This design was run with modified .lib files in place of the original ASAP7 PDK's. Gate delays, capacitances and power were changed (see the excerpt below), so these are not the results of the original ASAP7. The PDK's .lef, .gds and wire RC files are unchanged.

File: src/rtl/cla_scan_display.sv
// Registered WIDTH-bit carry-lookahead adder (4-bit P/G groups) with a
// time-multiplexed hex 7-segment display of the sum, operands or group carries.
module cla_scan_display #(
  parameter  int WIDTH       = 8,
  parameter  int REFRESH_DIV = 100000,
  parameter  int BLANK_LZ    = 1,
  localparam int NDIG        = WIDTH / 4 + 1
) (
  input  logic              CLOCK,
  input  logic              RESET,
  input  logic [WIDTH-1:0]  A,
  input  logic [WIDTH-1:0]  B,
  input  logic              C_IN,
  input  logic              LOAD,
  input  logic [1:0]        MODE,
  output logic [WIDTH-1:0]  S,
  output logic              C_OUT,
  output logic              OVF,
  output logic              VALID,
  output logic [NDIG-1:0]   AN,
  output logic [6:0]        CA
);

  localparam int NG   = WIDTH / 4;
  localparam int CW   = (REFRESH_DIV > 1) ? $clog2(REFRESH_DIV) : 1;
  localparam int IW   = $clog2(NDIG);
  localparam int NSLT = 2 ** IW;
  localparam logic [CW-1:0] CNT_LAST = CW'(REFRESH_DIV - 1);
  localparam logic [IW-1:0] IDX_LAST = IW'(NDIG - 1);
  localparam logic [IW-1:0] IDX_TOP  = IW'(NG);

  logic [WIDTH-1:0] a_q, b_q;
  logic             cin_q;
  logic             load_q;
  logic [NG-1:0]    grp_c_q;
  logic [CW-1:0]    cnt;
  logic [IW-1:0]    idx;

  // Carry-lookahead datapath from the captured operands
  logic [WIDTH-1:0] p, g, bit_c, sum_c;
  logic [NG-1:0]    pg, gg;
  logic [NG:0]      c;

  always_comb begin
    p     = a_q ^ b_q;
    g     = a_q & b_q;
    c     = '0;
    pg    = '0;
    gg    = '0;
    bit_c = '0;
    c[0]  = cin_q;
    for (int k = 0; k < NG; k++) begin
      pg[k] = &p[4*k +: 4];
      gg[k] = g[4*k+3]
            | (p[4*k+3] & g[4*k+2])
            | (p[4*k+3] & p[4*k+2] & g[4*k+1])
            | (p[4*k+3] & p[4*k+2] & p[4*k+1] & g[4*k]);
      c[k+1] = gg[k] | (pg[k] & c[k]);
      // ripple inside the group only, seeded by the lookahead carry
      bit_c[4*k] = c[k];
      for (int i = 1; i < 4; i++)
        bit_c[4*k+i] = g[4*k+i-1] | (p[4*k+i-1] & bit_c[4*k+i-1]);
    end
    sum_c = p ^ bit_c;
  end

  // Scan timing
  logic          wrap;
  logic [CW-1:0] cnt_next;
  logic [IW-1:0] idx_next;

  always_comb begin
    wrap     = (cnt == CNT_LAST);
    cnt_next = wrap ? '0 : cnt + 1'b1;
    idx_next = idx;
    if (wrap) idx_next = (idx == IDX_LAST) ? '0 : idx + 1'b1;
  end

  function automatic logic [6:0] hex_font(input logic [3:0] v);
    case (v)
      4'h0: hex_font = 7'b1000000;
      4'h1: hex_font = 7'b1111001;
      4'h2: hex_font = 7'b0100100;
      4'h3: hex_font = 7'b0110000;
      4'h4: hex_font = 7'b0011001;
      4'h5: hex_font = 7'b0010010;
      4'h6: hex_font = 7'b0000010;
      4'h7: hex_font = 7'b1111000;
      4'h8: hex_font = 7'b0000000;
      4'h9: hex_font = 7'b0010000;
      4'hA: hex_font = 7'b0001000;
      4'hB: hex_font = 7'b0000011;
      4'hC: hex_font = 7'b1000110;
      4'hD: hex_font = 7'b0100001;
      4'hE: hex_font = 7'b0000110;
      default: hex_font = 7'b0001110;
    endcase
  endfunction

  // Digit values and leading-zero detection for the digit about to be lit
  logic [3:0]      dig [NSLT];
  logic [NSLT-1:0] nz;
  logic            blank;
  logic [NDIG-1:0] an_next;
  logic [6:0]      ca_next;

  always_comb begin
    for (int k = 0; k < NSLT; k++) dig[k] = 4'h0;
    nz = '0;
    for (int k = 0; k < NG; k++) begin
      case (MODE)
        2'd0:    dig[k] = S[4*k +: 4];
        2'd1:    dig[k] = a_q[4*k +: 4];
        2'd2:    dig[k] = b_q[4*k +: 4];
        default: dig[k] = {3'b000, grp_c_q[k]};
      endcase
      nz[k] = |dig[k];
    end
    dig[NG] = {3'b000, C_OUT};
    nz[NG]  = (MODE == 2'd0) & C_OUT;

    blank = 1'b0;
    if (MODE == 2'd0 && !VALID) blank = 1'b1;
    if (MODE != 2'd0 && idx_next == IDX_TOP) blank = 1'b1;
    if (BLANK_LZ != 0 && idx_next != '0 && (nz >> idx_next) == '0) blank = 1'b1;

    an_next = ~(NDIG'(1) << idx_next);
    ca_next = blank ? 7'b1111111 : hex_font(dig[idx_next]);
  end

  always_ff @(posedge CLOCK) begin
    if (RESET) begin
      a_q     <= '0;
      b_q     <= '0;
      cin_q   <= 1'b0;
      load_q  <= 1'b0;
      S       <= '0;
      C_OUT   <= 1'b0;
      OVF     <= 1'b0;
      VALID   <= 1'b0;
      grp_c_q <= '0;
      cnt     <= '0;
      idx     <= '0;
      AN      <= '1;
      CA      <= 7'b1111111;
    end else begin
      load_q <= LOAD;
      if (LOAD) begin
        a_q   <= A;
        b_q   <= B;
        cin_q <= C_IN;
      end
      if (load_q) begin
        S       <= sum_c;
        C_OUT   <= c[NG];
        OVF     <= bit_c[WIDTH-1] ^ c[NG];
        grp_c_q <= c[NG:1];
      end
      // results reflect the last LOAD only once its pipeline stage has completed
      VALID <= ~LOAD & (VALID | load_q);
      cnt   <= cnt_next;
      idx   <= idx_next;
      AN    <= an_next;
      CA    <= ca_next;
    end
  end

endmodule

File: config.mk
export PLATFORM = asap7
export DESIGN_NAME = cla_scan_display
export DESIGN_NICKNAME = d
export VERILOG_FILES = /design/src/rtl/cla_scan_display.sv
export SDC_FILE = /design/constraint.sdc
export NUM_CORES = 1
export LEC_CHECK = 0
export BUFFER_PORTS_ARGS = -buffer_cell BUFx2_ASAP7_75t_R
export CAP_MARGIN = 20
export CORE_MARGIN = 2
export CORE_UTILIZATION = 60
export CORNER = TC
export CTS_BUF_LIST = BUFx8_ASAP7_75t_R
export DETAILED_ROUTE_END_ITERATION = 6
export HOLD_SLACK_MARGIN = 8.0
export PLACE_DENSITY = 0.81
export SETUP_SLACK_MARGIN = 15.0
export SLEW_MARGIN = 15
export SYNTH_ARGS = -nofsm -noshare
export SYNTH_HDL_FRONTEND = slang
export SYNTH_SLANG_ARGS = --single-unit
export TC_NLDM_LIB_FILES = /design/modified/asap7sc7p5t_AO_RVT_TT_nldm_211120.lib /design/modified/asap7sc7p5t_INVBUF_RVT_TT_nldm_220122.lib /design/modified/asap7sc7p5t_OA_RVT_TT_nldm_211120.lib /design/modified/asap7sc7p5t_SIMPLE_RVT_TT_nldm_211120.lib /design/modified/asap7sc7p5t_SEQ_RVT_TT_nldm_220123.lib
File: constraint.sdc
# times in ps, capacitances in fF
create_clock -name CLOCK -period 390 [get_ports CLOCK]
set_clock_uncertainty 10 [all_clocks]
set_input_delay 78 -clock CLOCK [delete_from_list [all_inputs] [get_ports CLOCK]]
set_output_delay 78 -clock CLOCK [all_outputs]
set_load 0.5 [all_outputs]
File: asap7_excerpts/config.mk
# Excerpt of asap7/config.mk
# The design's config.mk overrides what is set with ?=.
export DONT_USE_CELLS          = *x1p*_ASAP7* *xp*_ASAP7*
export DONT_USE_CELLS          += SDF* ICG*
export MIN_ROUTING_LAYER       ?= M2
export MIN_CLK_ROUTING_LAYER   ?= M4
export MAX_ROUTING_LAYER       ?= M7
File: asap7_excerpts/tech.lef
# Excerpt of asap7/lef/asap7_tech_1x_201209.lef
LAYER M1
  TYPE ROUTING ;
  DIRECTION VERTICAL ;
  PITCH 0.036 ;
  WIDTH 0.018 ;
END M1
LAYER M2
  TYPE ROUTING ;
  DIRECTION HORIZONTAL ;
  WIDTH 0.018 ;
  PITCH 0.045 0.036 ;
END M2
LAYER M3
  TYPE ROUTING ;
  DIRECTION VERTICAL ;
  PITCH 0.036 ;
  WIDTH 0.018 ;
END M3
LAYER M4
  TYPE ROUTING ;
  DIRECTION HORIZONTAL ;
  PITCH 0.048 ;
  WIDTH 0.024 ;
END M4
LAYER M5
  TYPE ROUTING ;
  DIRECTION VERTICAL ;
  PITCH 0.048 ;
  WIDTH 0.024 ;
END M5
LAYER M6
  TYPE ROUTING ;
  DIRECTION HORIZONTAL ;
  PITCH 0.064 ;
  WIDTH 0.032 ;
END M6
LAYER M7
  TYPE ROUTING ;
  DIRECTION VERTICAL ;
  PITCH 0.064 ;
  WIDTH 0.032 ;
  TYPE ROUTING ;
  DIRECTION VERTICAL ;
END M7
# Excerpt of asap7/lef/asap7sc7p5t_28_R_1x_220121a.lef
SITE asap7sc7p5t
  CLASS CORE ;
  SIZE 0.054 BY 0.270 ;
END asap7sc7p5t
File: asap7_excerpts/setRC.tcl
# Excerpt of asap7/setRC.tcl
# Resistance in kohm and capacitance in fF, per um of wire. Final timing uses extracted values instead.
set_layer_rc -layer M2 -resistance 4.62311E-02 -capacitance 1.84542E-01
set_layer_rc -layer M3 -resistance 3.63251E-02 -capacitance 1.53955E-01
set_layer_rc -layer M4 -resistance 2.03083E-02 -capacitance 1.89434E-01
set_layer_rc -layer M5 -resistance 1.93005E-02 -capacitance 1.71593E-01
set_layer_rc -layer M6 -resistance 1.18619E-02 -capacitance 1.76146E-01
set_layer_rc -layer M7 -resistance 1.25311E-02 -capacitance 1.47030E-01
set_wire_rc -signal -resistance 3.23151E-02 -capacitance 1.73323E-01
set_wire_rc -clock -resistance 5.13971E-02 -capacitance 1.44549E-01
File: asap7_excerpts/modified/cells.lib
/* Modified .lib (not the original ASAP7 values) */
/* Excerpt of the modified library that the flow read. Cells: for some kinds of gate, the type with
   the most instances after synthesis (run 1). Some cells of the worst setup path after synthesis
   (run 1) are included. Some of that path's arcs have their delay table, with only the index points
   near the path's slews and loads. Of an arc's conditions, only those that set its delay on the
   path are kept. Further tables are examples, with their first few index points only. Units and
   nominal conditions, the same in each file, are given once. Everything else is left out. */
/* /design/modified/asap7sc7p5t_AO_RVT_TT_nldm_211120.lib (modified) */
library (asap7sc7p5t_AO_RVT_TT_nldm_211120) {
  delay_model : table_lookup;
  capacitive_load_unit (1,ff);
  leakage_power_unit : "1pW";
  time_unit : "1ps";
  voltage_unit : "1V";
  input_threshold_pct_fall : 50;
  input_threshold_pct_rise : 50;
  nom_voltage : 0.7;
  output_threshold_pct_fall : 50;
  output_threshold_pct_rise : 50;
  slew_lower_threshold_pct_fall : 10;
  slew_lower_threshold_pct_rise : 10;
  slew_upper_threshold_pct_fall : 90;
  slew_upper_threshold_pct_rise : 90;
  lu_table_template (delay_template_7x7_x1) {
    variable_1 : input_net_transition;
    variable_2 : total_output_net_capacitance;
  }
  cell (AO21x1_ASAP7_75t_R) {
    area : 0.08748;
    leakage_power () {
      value : 50.9599;
    }
    pin (Y) {
      direction : output;
      function : "(A1 * A2) + (B)";
      timing () {
        related_pin : "A2";
        timing_sense : positive_unate;
        timing_type : combinational;
        cell_fall (delay_template_7x7_x1) {
          index_1 ("5, 10");
          index_2 ("0.72, 1.44, 2.88");
          values ( \
            "16.4424, 19.0667, 23.6168", \
            "17.6792, 20.3067, 24.7663" \
          );
        }
      }
    }
    pin (A1) {
      direction : input;
      capacitance : 0.494862;
      rise_capacitance : 0.494862;
      fall_capacitance : 0.487256;
    }
    pin (A2) {
      direction : input;
      capacitance : 0.507318;
      rise_capacitance : 0.507318;
      fall_capacitance : 0.506953;
    }
    pin (B) {
      direction : input;
      capacitance : 0.507956;
      rise_capacitance : 0.502414;
      fall_capacitance : 0.507956;
    }
  }
}
/* /design/modified/asap7sc7p5t_INVBUF_RVT_TT_nldm_220122.lib (modified) */
library (asap7sc7p5t_INVBUF_RVT_TT_nldm_211120) {
  lu_table_template (delay_template_7x7_x1) {
    variable_1 : input_net_transition;
    variable_2 : total_output_net_capacitance;
  }
  cell (BUFx2_ASAP7_75t_R) {
    area : 0.0729;
    leakage_power () {
      value : 111.869;
    }
    pin (Y) {
      direction : output;
      function : "A";
      timing () {
        related_pin : "A";
        timing_sense : positive_unate;
        timing_type : combinational;
        cell_rise (delay_template_7x7_x1) {
          index_1 ("5, 10");
          index_2 ("1.44, 2.88");
          values ( \
            "12.6829, 15.1661", \
            "14.0143, 16.4452" \
          );
        }
      }
    }
    pin (A) {
      direction : input;
      capacitance : 0.667849;
      rise_capacitance : 0.667849;
      fall_capacitance : 0.667787;
    }
  }
  cell (INVx1_ASAP7_75t_R) {
    area : 0.04374;
    leakage_power () {
      value : 32.23;
    }
    pin (Y) {
      direction : output;
      function : "!A";
      timing () {
        related_pin : "A";
        timing_sense : negative_unate;
        timing_type : combinational;
        cell_fall (delay_template_7x7_x1) {
          index_1 ("20, 40, 80");
          index_2 ("1.44, 2.88");
          values ( \
            "11.1007, 15.2734", \
            "14.7928, 20.4041", \
            "19.6859, 27.5532" \
          );
        }
      }
    }
    pin (A) {
      direction : input;
      capacitance : 0.700519;
      rise_capacitance : 0.700519;
      fall_capacitance : 0.700201;
    }
  }
}
/* /design/modified/asap7sc7p5t_OA_RVT_TT_nldm_211120.lib (modified) */
library (asap7sc7p5t_OA_RVT_TT_nldm_211120) {
  lu_table_template (delay_template_7x7_x1) {
    variable_1 : input_net_transition;
    variable_2 : total_output_net_capacitance;
  }
  power_lut_template (power_template_7x7_x1) {
    variable_1 : input_transition_time;
    variable_2 : total_output_net_capacitance;
  }
  cell (OA211x2_ASAP7_75t_R) {
    area : 0.11664;
    leakage_power () {
      value : 83.9764;
    }
    pin (Y) {
      direction : output;
      function : "(A1 * B * C) + (A2 * B * C)";
      internal_power () {
        related_pin : "C";
        when : "(!A1 * A2 * B)";
        rise_power (power_template_7x7_x1) {
          index_1 ("5, 10, 20");
          index_2 ("1.44, 2.88, 5.76");
          values ( \
            "0.12954, 0.133795, 0.139232", \
            "0.128183, 0.132534, 0.138344", \
            "0.127217, 0.131234, 0.136695" \
          );
        }
      }
    }
    pin (A1) {
      direction : input;
      capacitance : 0.527139;
      rise_capacitance : 0.521773;
      fall_capacitance : 0.527139;
    }
    pin (A2) {
      direction : input;
      capacitance : 0.558261;
      rise_capacitance : 0.557983;
      fall_capacitance : 0.558261;
    }
    pin (B) {
      direction : input;
      capacitance : 0.425317;
      rise_capacitance : 0.425317;
      fall_capacitance : 0.418553;
    }
    pin (C) {
      direction : input;
      capacitance : 0.43681;
      rise_capacitance : 0.43681;
      fall_capacitance : 0.427524;
    }
  }
  cell (OAI22x1_ASAP7_75t_R) {
    area : 0.1458;
    pin (Y) {
      direction : output;
      function : "(!A1 * !A2) + (!B1 * !B2)";
      timing () {
        related_pin : "B1";
        timing_sense : negative_unate;
        timing_type : combinational;
        when : "(A1 * !A2 * !B2)";
        cell_fall (delay_template_7x7_x1) {
          index_1 ("5, 10");
          index_2 ("2.88, 5.76");
          values ( \
            "10.5719, 16.071", \
            "11.4342, 16.9464" \
          );
        }
      }
    }
    pin (A1) {
      direction : input;
      capacitance : 1.15589;
      rise_capacitance : 1.13856;
      fall_capacitance : 1.15589;
    }
    pin (A2) {
      direction : input;
      capacitance : 1.30486;
      rise_capacitance : 1.30486;
      fall_capacitance : 1.30279;
    }
    pin (B1) {
      direction : input;
      capacitance : 1.05705;
      rise_capacitance : 1.05523;
      fall_capacitance : 1.05705;
    }
    pin (B2) {
      direction : input;
      capacitance : 1.21153;
      rise_capacitance : 1.21153;
      fall_capacitance : 1.1948;
    }
  }
}
/* /design/modified/asap7sc7p5t_SIMPLE_RVT_TT_nldm_211120.lib (modified) */
library (asap7sc7p5t_SIMPLE_RVT_TT_nldm_211120) {
  lu_table_template (delay_template_7x7_x1) {
    variable_1 : input_net_transition;
    variable_2 : total_output_net_capacitance;
  }
  power_lut_template (power_template_7x7_x1) {
    variable_1 : input_transition_time;
    variable_2 : total_output_net_capacitance;
  }
  cell (AND2x2_ASAP7_75t_R) {
    area : 0.08748;
    leakage_power () {
      value : 71.8973;
    }
    pin (Y) {
      direction : output;
      function : "(A * B)";
      timing () {
        related_pin : "B";
        timing_sense : positive_unate;
        timing_type : combinational;
        cell_fall (delay_template_7x7_x1) {
          index_1 ("5, 10, 20");
          index_2 ("1.44, 2.88");
          values ( \
            "13.8755, 16.1345", \
            "15.1095, 17.3809", \
            "17.7919, 20.0486" \
          );
        }
      }
    }
    pin (A) {
      direction : input;
      capacitance : 0.439827;
      rise_capacitance : 0.439827;
      fall_capacitance : 0.427794;
    }
    pin (B) {
      direction : input;
      capacitance : 0.478953;
      rise_capacitance : 0.478683;
      fall_capacitance : 0.478953;
    }
  }
  cell (FAx1_ASAP7_75t_R) {
    area : 0.20412;
    leakage_power () {
      value : 127.313;
    }
    pin (CON) {
      direction : output;
      function : "(!A * !B) + (!A * !CI) + (!B * !CI)";
      timing () {
        related_pin : "B";
        timing_sense : negative_unate;
        timing_type : combinational;
        when : "(!A * CI)";
        cell_rise (delay_template_7x7_x1) {
          index_1 ("5, 10, 20, 40");
          index_2 ("0.72, 1.44, 2.88");
          values ( \
            "23.6315, 30.2433, 43.1703", \
            "25.1168, 31.7654, 44.785", \
            "28.6952, 35.4063, 48.4336", \
            "35.7925, 42.6233, 55.6524" \
          );
        }
      }
    }
    pin (SN) {
      direction : output;
      function : "(A * B * !CI) + (A * !B * CI) + (!A * B * CI) + (!A * !B * !CI)";
    }
    pin (A) {
      direction : input;
      capacitance : 1.77215;
      rise_capacitance : 1.76859;
      fall_capacitance : 1.77215;
    }
    pin (B) {
      direction : input;
      capacitance : 1.93681;
      rise_capacitance : 1.93598;
      fall_capacitance : 1.93681;
    }
    pin (CI) {
      direction : input;
      capacitance : 1.44963;
      rise_capacitance : 1.44753;
      fall_capacitance : 1.44963;
    }
  }
  cell (NAND2x1_ASAP7_75t_R) {
    area : 0.08748;
    leakage_power () {
      value : 50.1795;
    }
    pin (Y) {
      direction : output;
      function : "(!A) + (!B)";
      timing () {
        related_pin : "A";
        timing_sense : negative_unate;
        timing_type : combinational;
        cell_rise (delay_template_7x7_x1) {
          index_1 ("5, 10");
          index_2 ("0.72, 1.44");
          values ( \
            "7.67905, 9.87256", \
            "8.94845, 11.214" \
          );
        }
      }
      internal_power () {
        related_pin : "B";
        rise_power (power_template_7x7_x1) {
          index_1 ("5, 10");
          index_2 ("0.72, 1.44");
          values ( \
            "0.131849, 0.137093", \
            "0.126662, 0.130771" \
          );
        }
      }
    }
    pin (A) {
      direction : input;
      capacitance : 0.930772;
      rise_capacitance : 0.930772;
      fall_capacitance : 0.896733;
    }
    pin (B) {
      direction : input;
      capacitance : 0.930911;
      rise_capacitance : 0.929512;
      fall_capacitance : 0.930911;
    }
  }
  cell (NOR2x1_ASAP7_75t_R) {
    area : 0.08748;
    leakage_power () {
      value : 37.7489;
    }
    pin (Y) {
      direction : output;
      function : "(!A * !B)";
      timing () {
        related_pin : "A";
        timing_sense : negative_unate;
        timing_type : combinational;
        cell_rise (delay_template_7x7_x1) {
          index_1 ("5, 10, 20");
          index_2 ("0.72, 1.44");
          values ( \
            "6.55228, 8.53302", \
            "7.6138, 9.61018", \
            "9.2992, 11.5207" \
          );
        }
      }
    }
    pin (A) {
      direction : input;
      capacitance : 1.1816;
      rise_capacitance : 1.13722;
      fall_capacitance : 1.1816;
    }
    pin (B) {
      direction : input;
      capacitance : 1.20027;
      rise_capacitance : 1.20027;
      fall_capacitance : 1.19736;
    }
  }
  cell (OR3x1_ASAP7_75t_R) {
    area : 0.08748;
    leakage_power () {
      value : 56.3083;
    }
    pin (Y) {
      direction : output;
      function : "(A) + (B) + (C)";
      timing () {
        related_pin : "A";
        timing_sense : positive_unate;
        timing_type : combinational;
        cell_rise (delay_template_7x7_x1) {
          index_1 ("5, 10");
          index_2 ("0.72, 1.44");
          values ( \
            "10.6438, 13.092", \
            "11.9843, 14.4279" \
          );
        }
      }
    }
    pin (A) {
      direction : input;
      capacitance : 0.609254;
      rise_capacitance : 0.609254;
      fall_capacitance : 0.607094;
    }
    pin (B) {
      direction : input;
      capacitance : 0.569654;
      rise_capacitance : 0.557995;
      fall_capacitance : 0.569654;
    }
    pin (C) {
      direction : input;
      capacitance : 0.569948;
      rise_capacitance : 0.557202;
      fall_capacitance : 0.569948;
    }
  }
  cell (XNOR2x2_ASAP7_75t_R) {
    area : 0.16038;
    leakage_power () {
      value : 186.864;
    }
    pin (Y) {
      direction : output;
      function : "(A * B) + (!A * !B)";
      timing () {
        related_pin : "B";
        timing_sense : negative_unate;
        timing_type : combinational;
        when : "!A";
        cell_fall (delay_template_7x7_x1) {
          index_1 ("5, 10, 20");
          index_2 ("1.44, 2.88, 5.76");
          values ( \
            "23.8906, 26.4487, 30.6076", \
            "24.9292, 27.4635, 31.6261", \
            "26.7667, 29.3181, 33.4752" \
          );
        }
      }
    }
    pin (A) {
      direction : input;
      capacitance : 0.953202;
      rise_capacitance : 0.949025;
      fall_capacitance : 0.953202;
    }
    pin (B) {
      direction : input;
      capacitance : 0.921541;
      rise_capacitance : 0.921541;
      fall_capacitance : 0.819055;
    }
  }
}
/* /design/modified/asap7sc7p5t_SEQ_RVT_TT_nldm_220123.lib (modified) */
library (asap7sc7p5t_SEQ_RVT_TT_nldm_220123) {
  lu_table_template (delay_template_7x7) {
    variable_1 : input_net_transition;
    variable_2 : total_output_net_capacitance;
  }
  power_lut_template (passive_power_template_7x1) {
    variable_1 : input_transition_time;
  }
  cell (DFFHQNx1_ASAP7_75t_R) {
    area : 0.2916;
    leakage_power () {
      value : 167.708;
    }
    pin (QN) {
      direction : output;
      function : "IQN";
      timing () {
        related_pin : "CLK";
        timing_sense : non_unate;
        timing_type : rising_edge;
        cell_rise (delay_template_7x7) {
          index_1 ("5, 10, 20");
          index_2 ("0.72, 1.44, 2.88");
          values ( \
            "31.8822, 35.1958, 40.5925", \
            "33.0557, 36.373, 41.7709", \
            "35.2713, 38.5896, 43.9869" \
          );
        }
      }
    }
    pin (CLK) {
      direction : input;
      capacitance : 0.41302;
      rise_capacitance : 0.412786;
      fall_capacitance : 0.41302;
      internal_power () {
        when : "(!D * !QN)";
        fall_power (passive_power_template_7x1) {
          index_1 ("5, 10, 20");
          values ( \
            "0.395948, 0.393579, 0.389509" \
          );
        }
      }
    }
    pin (D) {
      direction : input;
      capacitance : 0.486175;
      rise_capacitance : 0.486175;
      fall_capacitance : 0.483464;
    }
    ff (IQN,IQNN) {
      clocked_on : "CLK";
      next_state : "!D";
    }
  }
}
The following results are with the modified .lib, not the original.
======== Word level (Yosys, flattened, before mapping) ========
Memory sizes are Yosys's and may differ from the RTL's. A register that Yosys moved wholly into a read port is not among the register bits.
Index checks and enable logic that the tools add are counted.
word-level totals
  register bits after elaboration ......... 53
  output and inout bits ................... 21
  logic and storage cells ................. 89
  ROM bits ................................ 112
  input bits .............................. 22
  memories kept ........................... 1
memory list
  name             words  width  read ports  clocked after memory_dff  wr ports  line  RTL
  (no name shown)  16     7      1           1                         0         80    case (v)
operators by class
  $add $sub $neg .......................... 2
  bitwise operators ....................... 42
  reduce and logical (&&, ||, !) cells .... 14
  mux-type cells .......................... 10
  eq/ne operators ......................... 5
  order comparisons ....................... 1
  shift-type cells ........................ 2
operators with widths
  kind                                                               count
  4-bit case mux with 3 select lines                                 2
  1-bit AND                                                          20
  17-bit by 1-bit adder with 17-bit output, second input constant    1
  17-bit == test, second input constant                              1
  8-bit XOR                                                          2
  1-bit bitwise OR                                                   15
  8-bit AND                                                          1
  4-bit binary-select mux with 2-bit select                          1
  4-bit two-way mux                                                  2
  4-bit AND reduction                                                2
  4-bit OR reduction                                                 2
  2-bit == test, second input constant                               3
  4-bit zero test                                                    1
  2-bit two-way mux                                                  2
  2-bit nonzero test                                                 2
  2-bit OR reduction                                                 2
  3-bit by 2-bit >> shifter with 4-bit output                        1
  3-bit greater-or-equal comparator, second input constant           1
  1-bit logical AND                                                  3
  1-bit two-way mux                                                  3
  2-bit NOT with 3-bit output                                        1
  3-bit NOT                                                          1
  1-bit by 2-bit << shifter with 3-bit output, first input constant  1
  2-bit by 1-bit adder with 2-bit output, second input constant      1
  5 further kinds                                                    5

======== Longest topological paths before layout ========
Gate-level depths: netlist (run 1).
  depth in word-level cells ............... 13
  depth in mapped cells ................... 13
  mapped depth without buffers ............ 13

======== Worst setup path after synthesis (run 1) ========
No wires, ideal clock.
  path type ............................... reg-to-reg
  start ................................... register b_q[0]
  end ..................................... register S[7]
  setup time .............................. 3.3 ps
  setup slack ............................. 38.0 ps
  buffers on the path ..................... 0
  clock period less this slack ............ 352.0 ps
  cell stages (with the launch flop) ...... 14
  arrival time ............................ 338.7 ps
  data required time ...................... 376.7 ps
  path through ............................ DFFHQNx1 > INVx1 > FAx1 > MAJx2 > OA21x2 > OAI22x1 > FAx1 > INVx1 > FAx1 > FAx1 > XNOR2x2 > XNOR2x2 > AO21x1 > AND2x2
on the way
  longest elaborated chain between the ends .. 11
  elaborated cells on any way between the ends .. 14
  classes of those cells .................. bitwise: 13; reduce/logical: 1
RTL lines
  element                                                  line    RTL
  start, declared                                          32      logic [WIDTH-1:0] a_q, b_q;
  start signal, assigned                                   134     b_q <= '0;
  start signal, assigned                                   150     b_q <= B;
  8-bit XOR / 8-bit AND (equally long branches)            45, 46
  4-bit AND reduction / 1-bit AND (equally long branches)  53, 57
  1-bit AND / 1-bit bitwise OR (equally long branches)     58, 57
  1-bit bitwise OR (*)                                     58      c[k+1] = gg[k] | (pg[k] & c[k]);
  net bit_c[4]                                             40      logic [WIDTH-1:0] p, g, bit_c, sum_c;
  1-bit AND (*)                                            62      bit_c[4*k+i] = g[4*k+i-1] | (p[4*k+i-1] & bit_c[4*k+i-1]);
  1-bit bitwise OR (*)                                     62
  1-bit AND (*)                                            62
  1-bit bitwise OR (*)                                     62
  1-bit AND (*)                                            62
  1-bit bitwise OR (*)                                     62
  8-bit XOR (*)                                            64      sum_c = p ^ bit_c;
  end signal, assigned                                     154     S <= sum_c;
  end, declared                                            16      output logic [WIDTH-1:0] S,
Mark *: on every way through the listed nets, which the timed path passes. The rest lies on a longest branch.
A chain may end at the register's enable or synchronous reset.

======== Final worst setup path (run 1) ========
  start ................................... register cin_q
  end ..................................... register S[7]
on the way
  longest elaborated chain between the ends .. 9
RTL lines
  element                 line  RTL
  start, declared         33    logic cin_q;
  start signal, assigned  135   cin_q <= 1'b0;
  start signal, assigned  151   cin_q <= C_IN;
  1-bit AND               58
  1-bit bitwise OR        58
  net bit_c[4]            40
  1-bit AND               62
  1-bit bitwise OR        62
  1-bit AND               62
  1-bit bitwise OR        62
  1-bit AND               62
  1-bit bitwise OR        62
  8-bit XOR               64
The timed path passes the listed nets, and every way through them passes these cells.

======== Cells and area after synthesis (run 1), for the excerpt's cell types ========
cells by type
  cell type         count  total area (µm²)
  DFFHQNx1          59     17.204
  NAND2x1           46     4.024
  INVx1             45     1.968
  OA211x2           33     3.849
  AO21x1            24     2.100
  AND2x2            21     1.837
  OR3x1             21     1.837
  BUFx2             18     1.312
  FAx1              6      1.225
  XNOR2x2           5      0.802
  NOR2x1            5      0.437
  OAI22x1           4      0.583
  other types (22)  91     10.775
  total             378    47.954

======== Slew, load and delay along the worst setup path after synthesis (run 1) ========
No wires, ideal clock.
start of the path
  path type ............................... reg-to-reg
  launch clock arrival .................... 0.0 ps
arcs
  cell type  timing arc  edge in and out  input slew (ps)  fanout  output load (fF)  arc delay (ps)  output arrival (ps)
  DFFHQNx1   CLK to QN   rise to rise     0.0              3       2.56              38.2            38.2
  INVx1      A to Y      rise to fall     23.4             1       1.94              13.3            51.5
  FAx1       B to CON    fall to rise     15.1             2       1.63              35.4            86.8
  MAJx2      C to Y      rise to rise     55.4             1       0.62              35.8            122.6
  OA21x2     B to Y      rise to rise     11.2             1       1.06              14.9            137.5
  OAI22x1    B1 to Y     rise to fall     7.5              3       2.94              11.1            148.7
  FAx1       CI to CON   fall to rise     19.8             1       0.70              26.1            174.7
  INVx1      A to Y      rise to fall     40.3             1       1.45              14.9            189.6
  FAx1       CI to CON   fall to rise     16.2             1       1.45              31.8            221.3
  FAx1       CI to CON   rise to fall     52.2             2       1.72              39.1            260.4
  XNOR2x2    B to Y      fall to rise     48.1             1       0.92              26.5            286.9
  XNOR2x2    B to Y      rise to fall     8.2              1       0.51              22.9            309.8
  AO21x1     A2 to Y     fall to fall     6.2              1       0.48              15.9            325.7
  AND2x2     B to Y      fall to fall     7.5              1       0.48              13.0            338.7
end of the path
  arrival time ............................ 338.7 ps
  data required time ...................... 376.7 ps
  setup slack ............................. 38.0 ps

The following results are with the modified .lib, not the original.
==> results of run 1 <==
state kept, by name, indices dropped and copies added, names as in the netlist, 2 cells and up:
register and cells:
b_q 8, AN 3, CA 7, idx 2
a_q 8, cnt 17, S 8
tightest hold or removal path, stage by stage, from the launching register on:
cell and delay, ps:
DFFHQNx1 35, NAND2x1 7, AND3x1 10
synthesized netlist by cell type (all sizes together) (6+ instances only):
master and count:
AO21 24, AO221 6, DFFHQN 59, AND2 22, OR2 10, OR3 22
BUF 23, OA211 33, INV 45, FA 6, AND3 18, NAND2 46
stage by stage:
step / std cells / worst slack, ps / hold slack (ps)
after floorplan: 378 / 38.0 / 31.8
final: 481 / 27.0 / 33.1
after global placement: 464 / 28.9 / 32.7
after CTS: 480 / 22.6 / 33.5
after detailed placement: 464 / 25.5 / 33.0
after global routing: 481 / 15.7 / 35.5
where the power goes:
part / internal (W) / total, W / switching, W
registers: 0.000133 / 0.000142 / 0.00000957
clock network: 0.0000540 / 0.000125 / 0.0000713
logic: 0.0000300 / 0.0000644 / 0.0000345
routing by layer:
metal	track usage	part of all wire
M7	0	0
M2	0.142	0.38
M6	0	0
M3	0.128	0.48
M5	0.0195	0.027
M4	0.0309	0.11
cell usage in the layout, fill, tap and decap left out, drive strengths merged:
master,n
AND2,22
AND3,18
AND4,5
AND5,1
AO21,24
AO211,3
AO22,1
AO221,6
AOI21,3
AOI22,1
BUF,55
DFFHQN,59
FA,6
INV,52
MAJ,5
NAND2,46
NOR2,5
NOR3,3
OA21,5
OA211,33
OA22,4
OA31,2
OAI21,4
OAI22,4
OR2,10
OR3,22
OR4,5
OR5,3
XNOR2,5
XOR2,5
logic make-up (layout without fill, tap and decap cells):
| kind of cell | count (synthesis) | in the layout |
|---|---|---|
| AO/OA/AOI/OAI | 90 | 90 |
| XOR/XNOR | 10 | 10 |
| adder cells (fa/ha/maj) | 11 | 11 |
| buffers and inverters | 68 | 107 |
| flip-flops | 59 | 59 |
| AND/OR/NAND/NOR | 140 | 140 |
area by class of cell:
type / count / area, sq um
inverters: 45 / 1.97
multi-input cells: 251 / 27.0
flip-flops and latches: 59 / 17.2
clock buffers: 9 / 1.57
fillers: 420 / 23.0
repair buffers: 46 / 3.41
well taps: 64 / 1.87
clock inverters: 7 / 0.452
worst max path at each step:
stage,startpoint,slack [ps],cells past startpoint,end
2_1_floorplan,b_q[0]$_SDFFE_PP0P_,38,13,S[7]$_SDFFE_PP0P_
3_3_place_gp,b_q[0]$_SDFFE_PP0P_,29,13,S[7]$_SDFFE_PP0P_
3_5_place_dp,b_q[0]$_SDFFE_PP0P_,26,13,S[7]$_SDFFE_PP0P_
4_1_cts,b_q[0]$_SDFFE_PP0P_,23,13,S[7]$_SDFFE_PP0P_
5_1_grt,b_q[0]$_SDFFE_PP0P_,16,13,S[7]$_SDFFE_PP0P_
6_report,cin_q$_SDFFE_PP0P_,27,13,S[7]$_SDFFE_PP0P_
what timing repair did:
| item | CTS | global route |
|---|---|---|
| hold buffers | 0 | 0 |
| setup buffers | 0 | 1 |
| endpoints found under the setup margin | 0 | 1 |
==> impl_summary.log, run 1 <==
INFO  metric run_status = finished, final reports clean
INFO  metric achievable-frequency = between 2000 and 3000 MHz
INFO  metric vias = about 3,400
INFO  metric antenna_left = 0
INFO  metric drc = 0
INFO  metric ir_worst_vdd = ~2100 uV
INFO  metric tritoncts = done
INFO  metric rr_endpoint = S[7]$_SDFFE_PP0P_
INFO  metric cpMostUsedCell = FAx1
INFO  metric synthDistinctLibCells = 34
INFO  metric synth_seq_cells = between 50 and 60
INFO  metric main_combinational_cell_family_by_area_after_synthesis = simple AND/OR/NAND/NOR gates
INFO  metric post_cts_resize_count = 0
INFO  metric dieArea = about 170 sq um
INFO  metric holdPathStages = 2
INFO  metric cell_family_with_most_cp_delay = adder cells
INFO  metric yosys.area_share.adder = 0.0392
INFO  metric critical_path.n_buffers_inverters = 2
INFO  metric fin_util = 0.699
INFO  metric timing.slew.headroom = 0.703
INFO  metric max_cap_violations = 0
INFO  metric total_power_density_per_cell_area = roughly 6200 nW/um^2
INFO  metric worstRegToRegCells = 13
INFO  metric design.final.nets = between 400 and 500
INFO  metric dr_wl_m3 = between 400 and 500 microns
INFO  metric tightestPinTransition = about 95 ps
INFO  metric timing.final.setup_violations = 0
INFO  metric coreArea = approximately 77 sq um
INFO  metric first_pass_grt_wire_length = between 1000 and 1500 microns
INFO  metric insertion_delay = a little under 40 ps
INFO  metric timing.critical_path.from_type = flop
INFO  metric hold_path_end = cnt[10]$_SDFF_PP0_
INFO  metric floorplan.io_pins = 43
INFO  metric area_share_of_the_largest_cell_type_after_synthesis = 0.359
INFO  metric power.leakage = 28.8 nW
INFO  metric report.final.slew_viol_count = 0
INFO  metric post_synth_arst_share = 0
INFO  metric grt_start_max_net_pins = 36
INFO  metric crit_slowest_cell = FAx1
INFO  metric synthToLayoutAreaGrowth = 11.6%
INFO  metric drtPass1Iterations = 4
INFO  metric setup_tns = 0 ps
INFO  metric hold_path.startpoint = cnt[10]$_SDFF_PP0_
INFO  metric crit_path_end_kind = flop
INFO  metric synth_compound_area_frac = 0.224
INFO  metric die_height = around 13 microns
INFO  metric dr.first_iter.drc_count = around 170
INFO  metric initial_utilization = 0.627
INFO  metric vias_per_instance = slightly above 7
INFO  metric finish.instance_area = ~54 sq um
INFO  metric clkSlewWorstSetupHoldPaths = 11 ps
INFO  metric synth_xor_xnor_area_share = 0.0334
INFO  metric place.gp.congestion = 0.553
INFO  metric grt_setup_unrepaired = no
INFO  metric cts_max_level = 3
INFO  metric setup.worst_path.class = flop to flop
INFO  metric grt-ovfl-total = 0
INFO  metric ys_top_cells_by_area = DFFHQNx1 36%, NAND2x1 8.4%, OA211x2 8.0%
INFO  metric die_width = between 10 and 15 microns
INFO  metric clkSinkCount = 59
INFO  metric routed_wire_length_per_instance = between 1.5 and 2 microns
INFO  metric synth_fp_nets = between 400 and 500
INFO  metric synthCells = about 380
INFO  metric yosys.area.top_type = DFFHQNx1
INFO  metric post_synth_and_or_nand_nor_area_fraction = 0.267
INFO  metric final_hold_viol_count = 0
INFO  metric cp.arrival = between 300 and 400 ps
INFO  metric ys_seq_area_frac = 0.359
INFO  metric total_power = 0.000332 W
INFO  metric ys_dominant_reg_cell = DFFHQNx1
INFO  metric drive_gt1_frac = 0.376
INFO  metric reg2reg_setup_slack = ~27 ps
INFO  metric worst_path_largest_cell_delay = about 38 ps
INFO  metric hold_path_class = flop to flop
INFO  metric cts_inserted_buffers = 9
INFO  metric critical_path.max_fanout = 3
INFO  metric worst-endpoint-required = about 420 ps
INFO  metric placed_area = about 50 sq um
INFO  metric dp_hpwl = ~660 microns
INFO  metric dr_wl_m4 = between 90 and 100 microns
INFO  metric fin_crit = 363 ps
INFO  metric min_period_over_period = 0.931
INFO  metric cts_max_path_bufs = 2
INFO  metric wirelength_m2 = between 300 and 400 microns
INFO  metric ctsRootBufferMaster = BUFx8
INFO  metric timing.critical_path.cells = INVx1 > FAx1 > MAJx2 > OA21x2 > OAI22x1 > FAx1 > INVx1 > FAx1 > FAx1 > XNOR2x2 > XNOR2x2 > AO21x1 > AND2x2
INFO  metric reg2reg_from = cin_q$_SDFFE_PP0P_
INFO  metric yosysWarnings = 1
INFO  metric syn-mean-instance-area = around 0.13 sq um
INFO  metric wirelength = 875 microns
INFO  metric mappedNetlistArea = approximately 48 sq um
INFO  metric numPortBuffers = between 40 and 50
INFO  metric grt.total_usage = 0.0656
INFO  metric grt_pass1_vias = 3,145
INFO  metric antennaDiodeCount = 0
INFO  metric placementRows = 32
Power figures use the tool's default switching activity.
==> run 2, diff against run 1 <==
--- a/config.mk
+++ b/config.mk
@@ -6,11 +6,10 @@
 export NUM_CORES = 1
 export LEC_CHECK = 0
 export BUFFER_PORTS_ARGS = -buffer_cell BUFx2_ASAP7_75t_R
-export CAP_MARGIN = 20
 export CORE_MARGIN = 2
 export CORE_UTILIZATION = 60
 export CORNER = TC
-export CTS_BUF_LIST = BUFx8_ASAP7_75t_R
+export CTS_BUF_LIST = BUFx4_ASAP7_75t_R
 export DETAILED_ROUTE_END_ITERATION = 6
 export HOLD_SLACK_MARGIN = 8.0
 export PLACE_DENSITY = 0.81
==> constraint.sdc (replaced) <==
# times in ps, capacitances in fF
create_clock -name CLOCK -period 385 [get_ports CLOCK]
set_clock_uncertainty 10 [all_clocks]
set_input_delay 77 -clock CLOCK [delete_from_list [all_inputs] [get_ports CLOCK]]
set_output_delay 77 -clock CLOCK [all_outputs]
set_load 0.5 [all_outputs]
The following results are with the modified .lib, not the original.
==> run 2 against run 1 <==
Worst setup slack got worse by 2.2 ps; non-clock buffer count is the same; critical path type unchanged; count of clock-buffer cells in the layout unchanged; first-iteration DRC count down 21%; clock power is 15% lower; cell area decreased by 1.1%; die area is the same; final cell count is the same; routed wire length fell by 1.9%; worst hold slack hardly changed.
==> impl_summary.log, run 2 (synthesis gave the netlist of run 1 again) <==
INFO  metric synthToLayoutAreaGrowth = 10.4% (was 11.6%)
INFO  metric antenna_left = 0 (unchanged)
INFO  metric ir_worst_vdd = 1700 uV (was 2120 uV)
INFO  metric placed_area = 51.4 sq um (unchanged)
INFO  metric holdPathStages = 2 (unchanged)
INFO  metric fin_crit = 360 ps (was 363 ps)
INFO  metric worstRegToRegCells = 13 (unchanged)
INFO  metric dr.first_iter.drc_count = 135 (was 171)
INFO  metric power.leakage = 28.1 nW (was 28.8 nW)
INFO  metric min_period_over_period = 0.936 (was 0.931)
INFO  metric total_power_density_per_cell_area = 5940 nW/um^2 (was 6200 nW/um^2)
INFO  metric reg2reg_setup_slack = 25 ps (was 27 ps)
INFO  metric regMostFlops = cnt (unchanged)
INFO  metric floorplan.io_pins = 43 (unchanged)
INFO  metric power_report.internal_total = 0.000197 W (was 0.000217 W)
INFO  metric cts_max_level = 3 (unchanged)
INFO  metric most_common_cell_after_layout_fill_and_taps_aside = DFFHQNx1 (unchanged)
INFO  metric placementRows = 32 (unchanged)
INFO  metric die_width = 12.9 microns (unchanged)
INFO  metric antennaDiodeCount = 0 (unchanged)
INFO  metric timing.critical_path.cells = INVx1 > FAx1 > MAJx2 > OA21x2 > OAI22x1 > FAx1 > INVx1 > FAx1 > FAx1 > XNOR2x2 > XNOR2x2 > AO21x1 > AND2x2 (unchanged)
INFO  metric drive_gt1_frac = 0.379 (was 0.376)
INFO  metric finish.instance_area = 52.9 sq um (was 53.5 sq um)
INFO  metric dieArea = 167 sq um (unchanged)
INFO  metric power.share.switching = 0.374 (was 0.347)
INFO  metric fin_util = 0.692 (was 0.699)
INFO  metric grt-ovfl-total = 0 (unchanged)
INFO  metric critical_path.max_fanout = 3 (unchanged)
INFO  metric layout.cells.most_common_list = 59 x DFFHQNx1, 46 x NAND2x1, 45 x INVx1, 42 x BUFx2, 33 x OA211x2 (was 59 x DFFHQNx1, 46 x INVx1, 46 x NAND2x1, 42 x BUFx2, 33 x OA211x2)
INFO  metric timing.critical_path.from_type = flop (unchanged)
INFO  metric vias = 3,382 (was 3,386)
INFO  metric report.final.slew_viol_count = 0 (unchanged)
INFO  metric dr_wl_m4 = 100 microns (was 98 microns)
INFO  metric clkPwrFrac = 0.337 (was 0.377)
INFO  metric crit_path_end_kind = flop (unchanged)
INFO  metric die_height = 12.9 microns (unchanged)
INFO  metric grt_start_max_net_pins = 36 (unchanged)
INFO  metric timing.final.setup_violations = 0 (unchanged)
INFO  metric design.final.nets = 440 (unchanged)
INFO  metric wirelength = 858 microns (was 875 microns)
INFO  metric clkSlewWorstSetupHoldPaths = 16 ps (was 11 ps)
INFO  metric run_status = finished, final reports clean (unchanged)
INFO  metric drtPass1Iterations = 4 (unchanged)
INFO  metric wirelength_m2 = 335 microns (was 334 microns)
INFO  metric drc = 0 (unchanged)
INFO  metric grt_setup_unrepaired = yes (was no)
INFO  metric coreArea = 76.5 sq um (unchanged)
INFO  metric cts_max_path_bufs = 2 (unchanged)
INFO  metric final_hold_viol_count = 0 (unchanged)
INFO  metric post_cts_resize_count = 0 (unchanged)
INFO  metric worst-endpoint-required = 418 ps (was 416 ps)
INFO  metric routed_wire_length_per_instance = 1.78 microns (was 1.82 microns)
INFO  metric hold_ws = 33.1 ps (about the same)
INFO  metric setup.worst_path.class = flop to flop (unchanged)
INFO  metric grt.total_usage = 0.0646 (was 0.0656)
INFO  metric cp.arrival = 393 ps (was 389 ps)
INFO  metric multiInputGateArea = 27.0 sq um (unchanged)
INFO  metric place.gp.congestion = 0.552 (was 0.553)
INFO  metric switchingPower = 0.000117 W (was 0.000115 W)
INFO  metric achievable-frequency = 2780 MHz (was 2750 MHz)
INFO  metric crit_slowest_cell = DFFHQNx1 (was FAx1)
INFO  metric hold_path_class = flop to flop (unchanged)
INFO  metric ctsRootBufferMaster = BUFx4 (was BUFx8)
INFO  metric worst_path_largest_cell_delay = 39 ps (was 38 ps)
INFO  metric vias_per_instance = 7.03 (was 7.04)
INFO  metric insertion_delay = 46 ps (was 39 ps)
INFO  metric cpMostUsedCell = FAx1 (unchanged)
INFO  metric max_cap_violations = 0 (unchanged)
INFO  metric dr_wl_m3 = 396 microns (was 417 microns)
INFO  metric cts_inserted_buffers = 9 (unchanged)
INFO  metric tritoncts = done (unchanged)
INFO  metric tightestPinTransition = 95.6 ps (was 95.0 ps)
INFO  metric first_pass_grt_wire_length = 1440 microns (was 1450 microns)
INFO  metric clkSinkCount = 59 (unchanged)
INFO  metric p_seq_frac = 0.455 (was 0.428)
INFO  metric grt_pass1_vias = 3,057 (was 3,145)
INFO  metric power_frac_comb = 0.207 (was 0.194)
INFO  metric ff_latch_area = 17.2 sq um (unchanged)
INFO  metric n_fill_cell = 399 (was 420)
INFO  metric timing.slew.headroom = 0.701 (was 0.703)
INFO  metric largest_register_ffs = 17 (unchanged)
INFO  metric initial_utilization = 0.627 (unchanged)
INFO  metric setup_tns = 0 ps (unchanged)
INFO  metric numPortBuffers = 42 (unchanged)
INFO  metric dp_hpwl = 645 microns (was 661 microns)
run 2: cell count changes in the layout (fill, tap and decap cells not counted):
cell / before / now
BUFx4: 0 / 9
BUFx8: 9 / 0
INVx3: 2 / 0
INVx4: 1 / 3
INVx1: 46 / 45
INVx5: 0 / 1
run 2: what timing repair did:
action	in CTS	in global routing
hold buffers	0	0
setup buffers	0	1
endpoints found under the setup margin	0	2
run 2: final cells by class:
cell class,count,share of cell area
Multi-Input combinational cell,251,0.511
Sequential cell,59,0.325
Timing Repair Buffer,46,0.0644
Inverter,45,0.0372
Tap cell,64,0.0353
Clock buffer,9,0.0174
Clock inverter,7,0.0102
run 2: worst paths after layout:
path,start,endpoint
worst max-delay path,cin_q$_SDFFE_PP0P_,S[7]$_SDFFE_PP0P_
worst min-delay path,cnt[10]$_SDFF_PP0_,cnt[10]$_SDFF_PP0_
worst max register to register,cin_q$_SDFFE_PP0P_,S[7]$_SDFFE_PP0P_
worst min register to register,cnt[10]$_SDFF_PP0_,cnt[10]$_SDFF_PP0_
run 2: power groups by stage:
stage | registers, W | logic, W | clock network (W)
final | 0.000143 | 0.0000652 | 0.000106
after floorplan | 0.000145 | 0.0000557 | 0
after global routing | 0.000144 | 0.0000694 | 0.000112
after CTS | 0.000143 | 0.0000653 | 0.000107
after detailed placement | 0.000147 | 0.0000650 | 0
after global placement | 0.000147 | 0.0000641 | 0
run 2: routing by layer:
metal	track usage	up-vias	share of wire
M7	0	-	0
M6	0	0	0
M5	0.0215	0	0.029
M4	0.0281	26	0.12
M3	0.121	189	0.46
M2	0.146	1812	0.39
M1	-	1355	-
run 2: critical path: cells and delay by family (launching register included):
family                   cells  cell delay, ps
adder cells (fa/ha/maj)      5             173
XOR/XNOR                     2              50
AO/OA/AOI/OAI                3              42
flip-flops                   1              39
buffers and inverters        2              28
AND/OR/NAND/NOR              1              13
run 2: metrics by stage:
| step | cells | setup slack, ps | power, W |
|---|---|---|---|
| 3_3_place_gp | 464 | 24.1 | 0.000211 |
| 4_1_cts | 480 | 19.0 | 0.000315 |
| 5_1_grt | 481 | 13.9 | 0.000325 |
| 2_1_floorplan | 378 | 33.0 | 0.000201 |
| 3_5_place_dp | 464 | 21.4 | 0.000212 |
| 6_report | 481 | 24.8 | 0.000314 |
==> run 3, diff against run 2 <==
--- a/config.mk
+++ b/config.mk
@@ -13,7 +13,7 @@
 export DETAILED_ROUTE_END_ITERATION = 6
 export HOLD_SLACK_MARGIN = 8.0
 export PLACE_DENSITY = 0.81
-export SETUP_SLACK_MARGIN = 15.0
+export SETUP_SLACK_MARGIN = 50.0
 export SLEW_MARGIN = 15
 export SYNTH_ARGS = -nofsm -noshare
 export SYNTH_HDL_FRONTEND = slang
The following results are with the modified .lib, not the original.
==> run 3 against run 2 <==
Power shrank 1.9%; combinational power up 0.6%; sequential share of layout area down 0.16 points; critical path depth did not move; largest power group unchanged; maximum frequency about the same; routed wire length decreased by 0.70%; count of clock-buffer cells in the layout rose by 2; via count is 2.0% lower; first-iteration DRC count rose by 48%; worst hold slack gained 0.42 ps; non-clock buffer count increased by 3.
==> impl_summary.log, run 3 (synthesis gave the netlist of run 1 again) <==
INFO  metric cts_hold_buffers = 0 (unchanged)
INFO  metric cpMostUsedCell = FAx1 (unchanged)
INFO  metric place.gp.congestion = 0.560 (was 0.552)
INFO  metric regMostFlops = cnt (unchanged)
INFO  metric most_common_cell_after_layout_fill_and_taps_aside = DFFHQNx1 (unchanged)
INFO  metric layout.cells.most_common_list = 59 x DFFHQNx1, 46 x NAND2x1, 44 x INVx1, 42 x BUFx2, 33 x OA211x2 (was 59 x DFFHQNx1, 46 x NAND2x1, 45 x INVx1, 42 x BUFx2, 33 x OA211x2)
INFO  metric cts_inserted_buffers = 9 (unchanged)
INFO  metric drc = 0 (unchanged)
INFO  metric die_height = 12.9 microns (unchanged)
INFO  metric routed_wire_length_per_instance = 1.76 microns (was 1.78 microns)
INFO  metric vias = 3,315 (was 3,382)
INFO  metric antenna_left = 0 (unchanged)
INFO  metric switchingPower = 0.000109 W (was 0.000117 W)
INFO  metric dieArea = 167 sq um (unchanged)
INFO  metric grt.total_usage = 0.0639 (was 0.0646)
INFO  metric clkSlewWorstSetupHoldPaths = 15 ps (was 16 ps)
INFO  metric placementRows = 32 (unchanged)
INFO  metric initial_utilization = 0.627 (unchanged)
INFO  metric power_frac_comb = 0.213 (was 0.207)
INFO  metric fin_util = 0.695 (was 0.692)
INFO  metric final_hold_viol_count = 0 (unchanged)
INFO  metric synthToLayoutAreaGrowth = 10.9% (was 10.4%)
INFO  metric antennaDiodeCount = 0 (unchanged)
INFO  metric grt-ovfl-total = 0 (unchanged)
INFO  metric insertion_delay = 45 ps (was 46 ps)
INFO  metric p_seq_frac = 0.465 (was 0.455)
INFO  metric tritoncts = done (unchanged)
INFO  metric power_report.internal_total = 0.000200 W (was 0.000197 W)
INFO  metric vias_per_instance = 6.85 (was 7.03)
INFO  metric cts_max_level = 3 (unchanged)
INFO  metric clkSinkCount = 59 (unchanged)
INFO  metric grt_start_max_net_pins = 36 (unchanged)
INFO  metric dr.first_iter.drc_count = 200 (was 135)
INFO  metric tightestPinTransition = 96.2 ps (was 95.6 ps)
INFO  metric cp.arrival = 392 ps (was 393 ps)
INFO  metric coreArea = 76.5 sq um (unchanged)
INFO  metric worstSetupPathDepth = 13 (unchanged)
INFO  metric ctsRootBufferMaster = BUFx4 (unchanged)
INFO  metric cell_family_with_most_cp_delay = adder cells (unchanged)
INFO  metric min_period_over_period = 0.935 (was 0.936)
INFO  metric crit_slowest_cell = DFFHQNx1 (unchanged)
INFO  metric worst-endpoint-required = 417 ps (was 418 ps)
INFO  metric hold_path_class = flop to flop (unchanged)
INFO  metric ir_worst_vdd = 1660 uV (was 1700 uV)
INFO  metric critical_path.n_buffers_inverters = 2 (unchanged)
INFO  metric grt_pass1_vias = 3,059 (was 3,057)
INFO  metric power.leakage = 28.4 nW (was 28.1 nW)
INFO  metric design.final.nets = 443 (was 440)
INFO  metric setup_tns = 0 ps (unchanged)
INFO  metric die_width = 12.9 microns (unchanged)
INFO  metric worst_path_largest_cell_delay = 40 ps (was 39 ps)
INFO  metric largest_register_ffs = 17 (unchanged)
INFO  metric grt_setup_unrepaired = yes (unchanged)
INFO  metric crit_path_end_kind = flop (unchanged)
INFO  metric first_pass_grt_wire_length = 1410 microns (was 1440 microns)
INFO  metric holdPathStages = 2 (unchanged)
INFO  metric run_status = finished, final reports clean (unchanged)
INFO  metric setup.worst_path.class = flop to flop (unchanged)
INFO  metric hold_ws = 33.5 ps (was 33.1 ps)
INFO  metric achievable-frequency = 2780 MHz (about the same)
INFO  metric total_power_density_per_cell_area = 5790 nW/um^2 (was 5940 nW/um^2)
INFO  metric timing.final.setup_violations = 0 (unchanged)
INFO  metric max_cap_violations = 0 (unchanged)
INFO  metric numPortBuffers = 42 (unchanged)
INFO  metric wirelength = 852 microns (was 858 microns)
INFO  metric critical_path.max_fanout = 3 (unchanged)
INFO  metric report.final.slew_viol_count = 0 (unchanged)
INFO  metric cts_max_path_bufs = 2 (unchanged)
INFO  metric dp_hpwl = 656 microns (was 645 microns)
INFO  metric fin_crit = 360 ps (about the same)
INFO  metric floorplan.io_pins = 43 (unchanged)
INFO  metric timing.slew.headroom = 0.699 (was 0.701)
INFO  metric clkPwrFrac = 0.322 (was 0.337)
INFO  metric worstRegToRegCells = 13 (unchanged)
INFO  metric drive_gt1_frac = 0.386 (was 0.379)
INFO  metric power.share.switching = 0.352 (was 0.374)
INFO  metric drtPass1Iterations = 4 (unchanged)
INFO  metric timing.critical_path.cells = INVx2 > FAx1 > MAJx2 > OA21x2 > OAI22x1 > FAx1 > INVx1 > FAx1 > FAx1 > XNOR2x2 > XNOR2x2 > AO21x1 > AND2x2 (was INVx1 > FAx1 > MAJx2 > OA21x2 > OAI22x1 > FAx1 > INVx1 > FAx1 > FAx1 > XNOR2x2 > XNOR2x2 > AO21x1 > AND2x2)
INFO  metric timing.critical_path.from_type = flop (unchanged)
## run 3: timing repair
item	in CTS	in global routing
resized for setup	2	0
setup buffers	3	1
pin swaps	0	1
setup endpoints to repair	2	3
## run 3: through the flow
stage                     total power (W)  setup slack [ps]  std cells  cell area [sq um]
final                            0.000308              25.0        484               53.2
after global routing             0.000320              11.7        484               53.2
after CTS                        0.000310              22.9        483               53.1
after detailed placement         0.000212              19.6        464               51.4
after global placement           0.000211              26.8        464               51.4
after floorplan                  0.000201              36.7        378               48.0
## run 3: metal layers
metal  share of wire  track usage  wire, microns  vias up
M1                 -            -              -     1361
M2              0.37        0.137            316     1761
M3              0.48        0.122            406      167
M4              0.12       0.0321            102       26
M5             0.032       0.0224             27        0
M6                 0            0              0        0
M7                 0            0              0        -
## run 3: tightest hold or removal path, cell delays in order, from the launching register on
cell and delay, ps:
DFFHQNx1 36, NAND2x1 7, AND3x1 10
## run 3: path summary, 6_finish.rpt
| kind | start | endpoint | slack, ps |
|---|---|---|---|
| hold / removal | cnt[10]$_SDFF_PP0_ | cnt[10]$_SDFF_PP0_ | 34 |
| hold reg to reg | cnt[10]$_SDFF_PP0_ | cnt[10]$_SDFF_PP0_ | 34 |
| setup / recovery | a_q[0]$_SDFFE_PP0P_ | S[7]$_SDFFE_PP0P_ | 25 |
| setup reg to reg | a_q[0]$_SDFFE_PP0P_ | S[7]$_SDFFE_PP0P_ | 25 |
## run 3: final cells by class
cell class | instances | area [sq um]
clock buffer | 11 | 1.12
clock inverter | 5 | 0.306
fill | 406 | 23.3
inverter | 45 | 2.00
multi-input combinational | 251 | 27.0
sequential | 59 | 17.2
tap | 64 | 1.87
timing repair buffer | 49 | 3.67
## run 3: power by group through the flow
| stage | Clock (W) | Sequential, W | Combinational, W |
|---|---|---|---|
| floorplan | 0 | 0.000145 | 0.0000557 |
| global placement | 0 | 0.000147 | 0.0000640 |
| detailed placement | 0 | 0.000147 | 0.0000648 |
| CTS | 0.000101 | 0.000143 | 0.0000658 |
| global route | 0.000106 | 0.000144 | 0.0000695 |
| finish | 0.0000993 | 0.000143 | 0.0000656 |
